$ cat config.mk
export PLATFORM = ihp-sg13g2
export DESIGN_NAME = bcd_to_bin_seq
export DESIGN_NICKNAME = d
export VERILOG_FILES = /design/src/rtl/calc_pkg.sv /design/src/rtl/bcd_digit_adjust.sv /design/src/rtl/bcd_to_bin_seq.sv
export SDC_FILE = /design/constraint.sdc
export NUM_CORES = 1
export LEC_CHECK = 0
export BUFFER_PORTS_ARGS = -buffer_cell sg13g2_buf_4
export CAP_MARGIN = 20
export CORE_MARGIN = 22
export CORE_UTILIZATION = 55
export DETAILED_ROUTE_END_ITERATION = 7
export PLACE_DENSITY_LB_ADDON = 0.3
export SETUP_SLACK_MARGIN = 0.4
export SYNTH_ARGS = -nofsm -noshare
export SYNTH_HDL_FRONTEND = slang
export SYNTH_SLANG_ARGS = --single-unit
$ cat constraint.sdc
create_clock -name clk -period 1.8 [get_ports clk]
set_input_delay 0 -clock clk [delete_from_list [all_inputs] [get_ports clk]]
set_output_delay 0 -clock clk [all_outputs]
set_load 0.005 [all_outputs]
$ cat src/rtl/calc_pkg.sv
// Shared calculator datapath types and constants.
package calc_pkg;

  localparam int BCD_DIGITS = 5;
  localparam int BIN_W      = 16;

  typedef logic [19:0] bcd_word_t;
  typedef logic [15:0] calc_word_t;

  typedef enum logic {IDLE, CONV} bcd2bin_state_t;

endpackage

$ cat src/rtl/bcd_digit_adjust.sv
// One BCD nibble correction step for reverse double-dabble: subtract 3 when the nibble is 8 or more.
module bcd_digit_adjust (
  input  logic [3:0] d,
  output logic [3:0] q
);

  assign q = (d >= 4'd8) ? (d - 4'd3) : d;

endmodule

$ cat src/rtl/bcd_to_bin_seq.sv
// Sequential packed-BCD to binary converter (reverse double-dabble, start/done handshake).
// Optional macro BCD_TO_BIN_SATURATE_EN: saturate result to all ones on overflow instead of wrapping.
module bcd_to_bin_seq
  import calc_pkg::*;
#(
  parameter int BCD_DIGITS = calc_pkg::BCD_DIGITS,
  parameter int BIN_W      = calc_pkg::BIN_W,
  parameter int ITER       = 17
) (
  input  logic                    clk,
  input  logic                    rst,
  input  logic                    start,
  input  logic [4*BCD_DIGITS-1:0] bcd_in,
  output logic                    busy,
  output logic                    done,
  output logic [BIN_W-1:0]        result,
  output logic                    overflow,
  output logic                    err_digit
);

  localparam int SW = 4*BCD_DIGITS + ITER;
  localparam int CW = $clog2(ITER+1);

  bcd2bin_state_t   state;
  logic [SW-1:0]    sreg;
  logic [SW-1:0]    shifted;
  logic [SW-1:0]    sreg_nxt;
  logic [CW-1:0]    cnt;
  logic             err_digit_n;
  logic             bad_digit;
  logic [ITER-1:0]  bin_nxt;
  logic             ovf_nxt;
  logic [BIN_W-1:0] res_nxt;

  assign shifted = sreg >> 1;
  assign sreg_nxt[ITER-1:0] = shifted[ITER-1:0];

  // Only the BCD field is corrected; the binary field just collects shifted-out bits.
  for (genvar g = 0; g < BCD_DIGITS; g++) begin : g_adj
    bcd_digit_adjust u_adj (
      .d (shifted[ITER+4*g +: 4]),
      .q (sreg_nxt[ITER+4*g +: 4])
    );
  end

  always_comb begin
    bad_digit = 1'b0;
    for (int i = 0; i < BCD_DIGITS; i++) begin
      if (bcd_in[4*i +: 4] > 4'd9) bad_digit = 1'b1;
    end
  end

  assign bin_nxt = sreg_nxt[ITER-1:0];
  assign ovf_nxt = |(bin_nxt >> BIN_W);

`ifdef BCD_TO_BIN_SATURATE_EN
  assign res_nxt = ovf_nxt ? {BIN_W{1'b1}} : bin_nxt[BIN_W-1:0];
`else
  assign res_nxt = bin_nxt[BIN_W-1:0];
`endif

  always_ff @(posedge clk or posedge rst) begin
    if (rst) begin
      state       <= IDLE;
      sreg        <= '0;
      cnt         <= '0;
      err_digit_n <= 1'b0;
      busy        <= 1'b0;
      done        <= 1'b0;
      result      <= '0;
      overflow    <= 1'b0;
      err_digit   <= 1'b0;
    end else begin
      done <= 1'b0;
      case (state)
        IDLE: begin
          if (start) begin
            sreg        <= {bcd_in, {ITER{1'b0}}};
            cnt         <= '0;
            err_digit_n <= bad_digit;
            busy        <= 1'b1;
            state       <= CONV;
          end
        end
        CONV: begin
          sreg <= sreg_nxt;
          cnt  <= cnt + 1'b1;
          // The final iteration's shifted value is used directly for the outputs.
          if (cnt == CW'(ITER-1)) begin
            busy      <= 1'b0;
            done      <= 1'b1;
            state     <= IDLE;
            err_digit <= err_digit_n;
            if (err_digit_n) begin
              result   <= '0;
              overflow <= 1'b0;
            end else begin
              result   <= res_nxt;
              overflow <= ovf_nxt;
            end
          end
        end
      endcase
    end
  end

endmodule

* Yosys cells after proc, flatten, opt, wreduce, memory -nomap -nowiden
Index checks and enable logic that the tools add are counted.
Widths: inputs -> output; s select.
** Storage, ports and cells
- Bits in registers :: 64
- Output and inout bits :: 20
- Input port bits :: 23
** Operators by class
- Equal/unequal tests :: 3
- Bitwise gates (word level) :: 1
- Reduce and logical (&&, ||, !) cells :: 3
- Muxes and demuxes :: 24
- Magnitude comparators :: 10
- Add/subtract/negate cells :: 6
** Operators by type and width (count)
- $pmux 37 s2 :: 1
- $mux 37 :: 1
- $gt 4x4->1 const B :: 5
- $mux 4 :: 5
- $ge 4x4->1 const B :: 4
- $mux 16 :: 1
- $sub 4x2->4 const B :: 4
- $mux 1 :: 12
- $pmux 5 s2 :: 1
- $reduce_and 2->1 :: 3
- $add 5x1->5 const B :: 1
- $eq 5x5->1 const B :: 1
- $mux 5 :: 1
- $ge 3x4->1 const B :: 1
- $pmux 1 s2 :: 2
- $sub 3x2->4 const B :: 1
- $ne 2x1->1 const B :: 1
- $ne 2x2->1 const B :: 1
- $not 1->1 :: 1

* Depth between registers and ports, before layout
Gate-level depths: netlist (run 1).
- Word-level depth :: 6
- Mapped depth :: 6
- Mapped depth without buffers :: 4

* Cells and area by module
A second synthesis (run 1) with hierarchy kept.
** Second synthesis, totals
- Cell total of the unflattened synthesis :: 322
- Area total of the unflattened synthesis :: 5651.8 um^2
** Modules (own cells, without submodules)
- bcd_to_bin_seq :: area an instance 5189.1 um^2, cells an instance 282, times used 1
- bcd_digit_adjust :: area an instance 92.5 um^2, cells an instance 8, times used 5

* Worst setup path before layout (run 1)
OpenSTA, ideal clock, no wires.
- Path type :: reg-to-reg
- Start :: register state
- End :: register busy
- Stages on the path, launching flop included :: 6
- Clock period less this slack :: 879 ps
- Setup slack :: 921 ps
- Arrival :: 760 ps
- Cell sequence :: dfrbpq_1 > nor2b_2 > nand4_1 > buf_4 > buf_4 > a21o_1
** Between the ends
- Cells in the longest elaborated chain, start to end :: 3
** RTL lines
- start: declaration :: line bcd_to_bin_seq.sv:24 : bcd2bin_state_t state;
- start signal: assignment :: line bcd_to_bin_seq.sv:64 : state <= IDLE;
- start signal: assignment :: line bcd_to_bin_seq.sv:82 : state <= CONV;
- start signal: assignment :: line bcd_to_bin_seq.sv:92 : state <= IDLE;
- $not 1->1 (no source line)
- $ne 2x2->1 (no source line)
- $reduce_and 2->1 (no source line)
- end signal: assignment :: line bcd_to_bin_seq.sv:68 : busy <= 1'b0;
- end signal: assignment :: line bcd_to_bin_seq.sv:81 : busy <= 1'b1;
- end signal: assignment :: line bcd_to_bin_seq.sv:90 : busy <= 1'b0;
- end: declaration :: line bcd_to_bin_seq.sv:14 : output logic busy,
Parallel ways exist; a longest one is shown, timed or not.
A chain may end at the register's enable or synchronous reset.

* Final worst setup path (run 1)
- Start :: register state
- End :: register result[3]
** Between the ends
- Cells in the longest elaborated chain, start to end :: 1
** RTL lines
- $reduce_and 2->1 (no source line)
- end signal: assignment :: line bcd_to_bin_seq.sv:98 : result <= res_nxt;
- end: declaration :: line bcd_to_bin_seq.sv:16 : output logic [BIN_W-1:0] result,
Every way passes these cells.

==> results.py, run 1 <==
metrics = {
    "status": {
        "status": "finished, violations left",
        "violations": "max-fanout violations",
    },
    "route": {
        "wire_per_inst_um": 22.59,
        "remaining_drc_errors": 0,
        "metal2_length_mm": 5.462,
        "ant_nets": 0,
        "drtPass1Iterations": 4,
        "viasPerCell": 5.750,
        "vias": 2392,
        "routed-wl-metal4_um": 130,
        "wl_metal3_mm": 3.752,
        "drt_wl_total_mm": 9.396,
        "dr.first_iter.drc_count": 135,
    },
    "setup_path": {
        "cp.arrival_ns": 1.40,
        "crit_required_ns": 2.00,
        "ff2ff_path_depth": 6,
        "worst_setup_path_start_kind": "flop",
        "slowest_stage": "dfrbpq_1",
        "crit_top_cell": "buf_1",
        "path_max_fanout": 8,
        "critPathBufInv": 3,
        "max_stage_delay_ns": 0.21,
        "cp-end-kind": "flop",
        "crit_chain": "buf_1 -> nor2b_2 -> nand4_1 -> buf_1 -> buf_1 -> o21ai_1",
        "worstReg2RegEnd": "result[3]",
        "critPathTopFamily": "buffers and inverters",
        "critPathKind": "flop to flop",
        "r2r_slack_ns": 0.60,
        "r2r_start": "state",
    },
    "global_route": {
        "grt_max_degree": 17,
        "grt_pass1_vias": 2442,
        "track_usage_pct": 6.899,
        "grt.overflow.total": 0,
        "grt_pass1_wl_mm": 15.26,
        "antenna_found_initial": 0,
    },
    "synthesis": {
        "syn-instance-count": 313,
        "synth.top_cells.by_count": "74 x nand2_1, 63 x dfrbpq_1, 59 x o21ai_1, 21 x nand2b_1, 17 x mux2_1",
        "ys_seq_area_share_pct": 57.08,
        "syn_nets": 336,
        "yosys.area.top_type": "dfrbpq_1",
        "synth-main-ff-cell": "dfrbpq_1",
        "synth.area.top_cells": "dfrbpq_1 57%, nand2_1 9.9%, o21ai_1 9.9%, mux2_1 5.7%, nand2b_1 3.5%",
        "syn_area_um2": 5407,
        "ys_ff_latch": 63,
        "synth.distinct_cells": 21,
        "avgSynthCellArea_um2": 17.27,
        "yosysMostFrequentCell": "nand2_1",
        "synth_top_area_share_pct": 57.08,
        "yosysWarnings": 1,
    },
    "pwr": {
        "powerDensity_nw_per_um2": 744.3,
        "ir_drop_mv": 7.043,
        "p_leak_uw": 0.2279,
    },
    "timing": {
        "fmax_ghz": 0.8338,
        "fin_skew_ns": 0.004788,
        "finalHoldViolations": 0,
        "relSlewSlack_pct": 90.63,
        "fin_crit_sh_pct": 66.63,
        "setup_tns_ns": 0,
        "setup_ws_ns": 0.6007,
        "tightest_slew_ns": 0.2349,
        "rsz0062_at_grt": "false",
        "drv_fanout": 1,
        "setup_viol_count_final": 0,
        "drv_slew": 0,
        "min_period_ns": 1.199,
    },
    "cts": {
        "cts.repair.resized": 0,
        "root_buffer": "buf_4",
        "hold_buffers": 23,
        "cts_sinks": 63,
        "clock_latency_ns": 0.33,
        "cts_setup_buffers": 0,
        "clk_path_buf_depth": 2,
        "htree_levels": 4,
        "tritoncts": "done",
        "cts_buffers": 17,
        "path_clk_slew_ns": 0.03,
    },
    "place": {
        "preCtsSetupSlack_ns": 0.6169,
        "portBuffers": 42,
        "gp_congestion": 0.5082,
        "place_hpwl_mm": 6.924,
    },
    "floorplanning": {
        "design.core.area_um2": 9718,
        "die_h_um": 143.2,
        "dieArea_um2": 20490,
        "num_rows": 26,
        "die_x_um": 143.2,
        "tapCellCount": 0,
        "initial_core_util_pct": 55.64,
        "num_io_pins": 43,
    },
    "flow_run": {
        "max_cap_violations": 0,
    },
    "cells_and_area": {
        "fin_util_pct": 71.25,
        "fin_nets": 440,
        "area_growth_pct": 28.05,
        "diodes": 0,
        "drive_above_1_share_pct": 14.90,
        "fill_cells": 441,
        "multi_input_area_um2": 2107,
        "register_area_um2": 3086,
    },
    "worst_hold_path": {
        "hold_end": "sreg[36]",
        "hold_depth": 4,
        "hp-start": "bcd_in[19]",
        "min_path_type": "input port to flop",
    },
}
-- power by group --
| part | internal, uW | switching, uW | total (uW) |
|---|---|---|---|
| Combinational | 626 | 508 | 1130 |
| Sequential | 2680 | 294 | 2970 |
| Clock | 670 | 376 | 1050 |
-- cell type report --
| cell class | instances | area share [%] |
|---|---|---|
| multi-input cells | 222 | 30.42 |
| clock buffers | 17 | 5.660 |
| repair buffers | 103 | 18.47 |
| inverters | 10 | 0.7862 |
| clock inverters | 1 | 0.07862 |
| flip-flops and latches | 63 | 44.58 |
-- per-stage QoR --
stage | instances | area, um^2 | total power [uW] | hold WS, ns
after CTS | 415 | 6907 | 5180 | 0.006680
final | 416 | 6924 | 5153 | 0.2392
after global routing | 416 | 6924 | 5401 | 0.2097
after detailed placement | 374 | 6134 | 4084 | 0.2062
after floorplan | 313 | 5407 | 3609 | 0.1099
after global placement | 374 | 6134 | 4036 | 0.1890
-- kinds of logic (layout without fill, tap and decap cells) --
family	after synthesis	count (layout)	synth area share, %
flops	63	63	57.08
buf+inv	28	131	3.960
simple gates	116	116	16.85
xor+xnor	12	12	3.221
compound gates	77	77	13.19
mux	17	17	5.705
-- state kept, by name, summed over array words and instances, names as in the netlist --
register and count:
sreg 36, busy 1, err_digit_n 1, err_digit 1, result 16, state 1, overflow 1, done 1
cnt 5
-- tightest hold or removal path, cell delays in order --
cell and delay, ns:
dlygate4sd3_1 0.36, buf_4 0.08, nand2_1 0.04, a21oi_1 0.06
-- how the worst max path moves through the flow --
stage               slack [ns]        end  cells past startpoint  startpoint
finish                    0.60  result[3]                      6       state
global route              0.53  result[3]                      6       state
CTS                       0.60  result[3]                      6       state
detailed placement        0.62  result[3]                      6       state
global placement          0.69  result[0]                      6       state
floorplan                 0.49       busy                      1         rst
-- cell usage in the layout, fill, tap and decap left out --
cell and count:
nand2_1 74, dfrbpq_1 63, o21ai_1 59, buf_4 44, buf_1 35, dlygate4sd3_1 24, nand2b_1 21, mux2_1 17
buf_8 16, a21oi_1 14, inv_1 11, nor2_1 9, xnor2_1 7, xor2_1 5, nand4_1 3, nor2b_1 3
nand3_1 3, and2_1 2, a21o_1 2, nor2b_2 1, a221oi_1 1, a22oi_1 1, buf_2 1
-- metal layers --
metal | GRT usage (%) | up-vias | part of all wire [%]
Metal2 | 18.78 | 1064 | 58
Metal1 | - | 1302 | -
Metal3 | 9.933 | 24 | 40
Metal4 | 0.02341 | 2 | 1.4
Metal5 | 0 | - | 0.54
(Power assumes the default switching activity.)
==> inputs of run 2 (changes only) <==
==> constraint.sdc (replaced) <==
create_clock -name clk -period 1.2 [get_ports clk]
set_input_delay 0 -clock clk [delete_from_list [all_inputs] [get_ports clk]]
set_output_delay 0 -clock clk [all_outputs]
set_load 0.005 [all_outputs]
==> run 2 against run 1 <==
Against the previous run: highest routed layer is now Metal4; sequential share of layout area is 2.0 points lower; cell count rose by 5.3%; the flow still finishes with violations (max-fanout violations); sequential power rose by 51%; clock skew decreased by 0.00073 ns; core utilization grew 3.5 points.
==> results.py, run 2 (synthesized netlist as in run 1, its figures left out) <==
metrics = {
    "cts": {
        "cts_buffers": 17,
        "clock_latency_ns": 0.33,
        "clk_path_buf_depth": 2,
        "root_buffer": "buf_4",
        "path_clk_slew_ns": 0.03,
        "cts_sinks": 63,
        "tritoncts": "done",
        "htree_levels": 4,
    },
    "setup_path": {
        "worstReg2RegEnd": "result[7]",
        "slowest_stage": "dfrbpq_2",
        "r2r_slack_ns": 0.30,
        "r2r_start": "state",
        "max_stage_delay_ns": 0.20,
        "cp-end-kind": "flop",
        "ff2ff_path_depth": 6,
        "crit_chain": "nor2b_2 -> nand4_1 -> buf_4 -> buf_2 -> nand2_1 -> o21ai_1",
        "worst_setup_path_start_kind": "flop",
        "path_max_fanout": 6,
        "cp.arrival_ns": 1.11,
        "crit_required_ns": 1.41,
        "critPathKind": "flop to flop",
    },
    "worst_hold_path": {
        "min_path_type": "input port to flop",
        "hold_end": "sreg[27]",
        "hp-start": "bcd_in[10]",
        "hold_depth": 5,
    },
    "global_route": {
        "antenna_found_initial": 0,
        "grt_pass1_vias": 2436,
        "grt_pass1_wl_mm": 15.32,
        "track_usage_pct": 6.940,
        "grt.overflow.total": 0,
        "grt_max_degree": 17,
    },
    "place": {
        "dp_cells": 378,
        "gp_congestion": 0.4806,
        "portBuffers": 42,
        "place_hpwl_mm": 7.014,
        "preCtsSetupSlack_ns": 0.2142,
    },
    "route": {
        "viasPerCell": 5.612,
        "metal2_length_mm": 5.556,
        "routed-wl-metal4_um": 496,
        "ant_nets": 0,
        "wire_per_inst_um": 22.83,
        "highest_layer": "Metal4",
        "dr.first_iter.drc_count": 125,
        "remaining_drc_errors": 0,
        "drtPass1Iterations": 4,
        "vias": 2458,
        "wl_metal3_mm": 3.948,
        "drt_wl_total_mm": 10.00,
    },
    "floorplanning": {
        "dieArea_um2": 20490,
        "design.core.area_um2": 9718,
        "die_h_um": 143.2,
        "num_io_pins": 43,
        "die_x_um": 143.2,
        "num_rows": 26,
        "tapCellCount": 0,
        "initial_core_util_pct": 55.64,
    },
    "timing": {
        "fmax_ghz": 1.116,
        "rsz0062_at_grt": "true",
        "setup_tns_ns": 0,
        "fin_crit_sh_pct": 74.65,
        "min_period_ns": 0.8958,
        "setup_viol_count_final": 0,
        "fin_skew_ns": 0.004056,
        "tightest_slew_ns": 0.2081,
        "drv_fanout": 1,
        "finalHoldViolations": 0,
        "drv_slew": 0,
        "relSlewSlack_pct": 91.70,
        "setup_ws_ns": 0.3042,
    },
    "cells_and_area": {
        "diodes": 0,
        "largest_reg_flops": 36,
        "regMostFlops": "sreg",
        "area_growth_pct": 34.26,
        "final_common_cell": "nand2_1",
        "fin_cells": 438,
        "fin_nets": 448,
        "drive_above_1_share_pct": 21.23,
        "layout_common_cells": "71 x nand2_1, 60 x dfrbpq_1, 59 x o21ai_1",
        "fin_util_pct": 74.70,
        "fill_cells": 397,
        "largestRegisters": "sreg: 36 flops, result: 16 flops, cnt: 5 flops",
    },
    "pwr": {
        "total_power_uw": 8092,
        "ir_drop_mv": 7.195,
        "p_leak_uw": 0.2186,
        "powerDensity_nw_per_um2": 1115,
    },
    "status": {
        "violations": "max-fanout violations",
        "status": "finished, violations left",
    },
    "flow_run": {
        "max_cap_violations": 0,
    },
}
==> run 2: cell count changes in the layout (fill, tap and decap cells not counted), sizes merged <==
cell         before  now
buf              96  120
dlygate4sd3      24   20
dlygate4sd2       0    2
==> run 2: critical path, delay by kind of cell, from the launching register on <==
kind,cells,cell delay [ns]
simple gates,3,0.28
buf+inv,2,0.24
flops,1,0.20
compound gates,1,0.05
==> run 2: layout make-up <==
type,instances,area (um^2),share of cell area (%)
inverters,10,61.69,0.8498
flip-flops and latches,63,3092,42.59
multi-input cells,222,2125,29.27
clock buffers,31,493.5,6.798
repair buffers,111,1482,20.42
clock inverters,1,5.443,0.07498
==> run 2: worst max-delay path by stage <==
stage	start	to	cells after the start
final	state	result[7]	6
after global routing	state	result[1]	5
after CTS	state	err_digit	5
after detailed placement	state	result[1]	5
after global placement	state	result[1]	6
after floorplan	state	busy	5
==> run 2: per-layer routing <==
| metal | up-vias | GRT usage, % |
|---|---|---|
| Metal5 | - | 0 |
| Metal4 | 0 | 0.3512 |
| Metal3 | 59 | 9.845 |
| Metal2 | 1073 | 18.75 |
| Metal1 | 1326 | - |
==> run 2: report_power, final <==
part	total [uW]	internal, uW	switching [uW]
clock network	1740	1140	605
registers	4480	4030	450
logic	1870	1070	808
==> run 2: what timing repair did <==
item / 4_1_cts / 5_1_grt
pin swaps: 2 / 7
setup buffers: 4 / 2
endpoints found under the hold margin: 25 / 0
setup endpoints to repair: 46 / 58
gates resized for setup: 20 / 25
gates cloned: 0 / 0
hold buffers: 22 / 0
==> run 2: stage by stage <==
step / area (um^2) / hold WS (ns)
2_1_floorplan: 5420 / 0.1099
3_3_place_gp: 6171 / 0.1982
3_5_place_dp: 6171 / 0.2036
4_1_cts: 7147 / 0.2430
5_1_grt: 7259 / 0.1707
6_report: 7259 / 0.1708
==> inputs of run 3 (changes only) <==
==> constraint.sdc (replaced) <==
create_clock -name clk -period 0.9 [get_ports clk]
set_input_delay 0 -clock clk [delete_from_list [all_inputs] [get_ports clk]]
set_output_delay 0 -clock clk [all_outputs]
set_load 0.005 [all_outputs]
==> run 3 against run 2 <==
Against the previous run: the flow finishes with violations (negative hold slack, max-fanout violations, negative setup slack); clock power rose by 34%; total power increased by 45%; critical path depth shrank 1; non-clock buffer count up 26; combinational power is 79% higher; core utilization increased by 6.5 points; final area is 8.6% higher; flip-flop and latch count unchanged; global-route usage is 0.48 points higher; die area unchanged; register-to-register slack worse by 0.36 ns; sequential power is 36% higher; critical path type unchanged.
==> results.py, run 3 (synthesized netlist as in run 1, its figures left out) <==
metrics = {
    "status": {
        "status": "finished, violations left",
        "violations": "negative hold slack, max-fanout violations, negative setup slack",
    },
    "timing": {
        "min_period_ns": 0.9522,
        "fin_hold_ws_ns": -0.01723,
        "tightest_slew_ns": 0.2309,
        "finalHoldViolations": 2,
        "fin_crit_sh_pct": 105.8,
        "rsz0062_at_grt": "true",
        "relSlewSlack_pct": 90.79,
        "fin_skew_ns": 0.004989,
        "drv_slew": 0,
        "drv_fanout": 1,
        "setup_ws_ns": -0.05222,
        "setup_tns_ns": -0.1211,
        "fmax_ghz": 1.050,
        "setup_viol_count_final": 8,
    },
    "setup_path": {
        "crit_required_ns": 1.08,
        "cp.arrival_ns": 1.14,
        "critPathKind": "flop to flop",
        "path_max_fanout": 6,
        "worst_setup_path_start_kind": "flop",
        "cp-end-kind": "flop",
    },
    "route": {
        "wl_metal3_mm": 3.993,
        "ant_nets": 0,
        "viasPerCell": 5.614,
        "dr.first_iter.drc_count": 188,
        "routed-wl-metal4_um": 512,
        "metal2_length_mm": 6.363,
        "drt_wl_total_mm": 10.87,
        "wire_per_inst_um": 23.43,
        "vias": 2605,
        "remaining_drc_errors": 0,
        "drtPass1Iterations": 4,
    },
    "global_route": {
        "grt_pass1_wl_mm": 16.37,
        "grt_max_degree": 17,
        "grt.overflow.total": 0,
        "grt_pass1_vias": 2519,
        "track_usage_pct": 7.419,
        "antenna_found_initial": 0,
    },
    "pwr": {
        "p_leak_uw": 0.1993,
        "powerDensity_nw_per_um2": 1490,
        "ir_drop_mv": 17.44,
    },
    "cts": {
        "root_buffer": "buf_4",
        "tritoncts": "done",
        "path_clk_slew_ns": 0.03,
        "cts_buffers": 17,
        "cts_sinks": 63,
        "clock_latency_ns": 0.33,
        "htree_levels": 4,
        "clk_path_buf_depth": 2,
    },
    "floorplanning": {
        "num_rows": 26,
        "dieArea_um2": 20490,
        "design.core.area_um2": 9718,
        "die_x_um": 143.2,
        "tapCellCount": 0,
        "initial_core_util_pct": 55.64,
        "num_io_pins": 43,
        "die_h_um": 143.2,
    },
    "cells_and_area": {
        "area_growth_pct": 45.87,
        "final_common_cell": "nand2_1",
        "layout_common_cells": "69 x nand2_1, 59 x o21ai_1, 55 x buf_1",
        "fill_cells": 349,
        "regMostFlops": "sreg",
        "drive_above_1_share_pct": 27.16,
        "finalInstanceArea_um2": 7887,
        "diodes": 0,
        "fin_nets": 474,
        "largest_reg_flops": 36,
        "largestRegisters": "sreg: 36 flops, result: 16 flops, cnt: 5 flops",
        "fin_util_pct": 81.16,
    },
    "place": {
        "postPlaceCellArea_um2": 6254,
        "gp_congestion": 0.5092,
        "place_hpwl_mm": 7.028,
        "preCtsSetupSlack_ns": -0.04580,
        "portBuffers": 42,
    },
    "worst_hold_path": {
        "min_path_type": "input port to flop",
    },
    "flow_run": {
        "max_cap_violations": 0,
    },
}
[run 3: area by class of cell]
| cell class | count | area [um^2] | share of cell area (%) |
|---|---|---|---|
| multi-input cells | 222 | 2143 | 27.17 |
| inverters | 10 | 74.39 | 0.9432 |
| clock inverters | 1 | 5.443 | 0.06901 |
| flip-flops and latches | 63 | 3128 | 39.66 |
| repair buffers | 137 | 2043 | 25.90 |
| clock buffers | 31 | 493.5 | 6.257 |
[run 3: worst paths after layout]
path	startpoint	end	slack, ns	cells after the start
worst max-delay path	state	result[4]	-0.05	5
worst min-delay path	start	sreg[24]	-0.02	4
worst max register to register	state	result[4]	-0.05	5
worst min register to register	sreg[36]	sreg[35]	0.29	2
max in group asynchronous	rst	result[10]	0.45	5
min in group asynchronous	rst	cnt[0]	0.13	4
[run 3: report_power, final]
group          switching, uW  total [uW]  internal [uW]
clock network            812        2330           1510
registers                646        6080           5430
logic                   1270        3350           2080
total                   2730       11700           9020
[run 3: worst max-delay path, stage by stage (launching register included)]
cell and delay (ns):
dfrbpq_2 0.19, nor2b_2 0.12, nand4_1 0.16, buf_4 0.14
buf_8 0.08, o21ai_1 0.12
[run 3: metrics by stage]
step / power, uW / instances
3_5_place_dp: 8283 / 381
3_3_place_gp: 8159 / 381
6_report: 11750 / 464
4_1_cts: 11530 / 457
5_1_grt: 12290 / 464
2_1_floorplan: 7282 / 313
[run 3: what timing repair did]
| item | CTS | global route |
|---|---|---|
| setup buffers | 22 | 5 |
| hold buffers | 22 | 2 |
| pin swaps | 9 | 10 |
| endpoints found under the setup margin | 83 | 110 |
| endpoints found under the hold margin | 24 | 6 |
| gates resized for setup | 81 | 20 |
[run 3: layer usage]
| layer | vias up | global-route usage, % | part of all wire, % |
|---|---|---|---|
| Metal5 | - | 0 | 0 |
| Metal2 | 1144 | 20.39 | 59 |
| Metal4 | 0 | 0.3980 | 4.7 |
| Metal1 | 1384 | - | - |
| Metal3 | 77 | 10.25 | 37 |
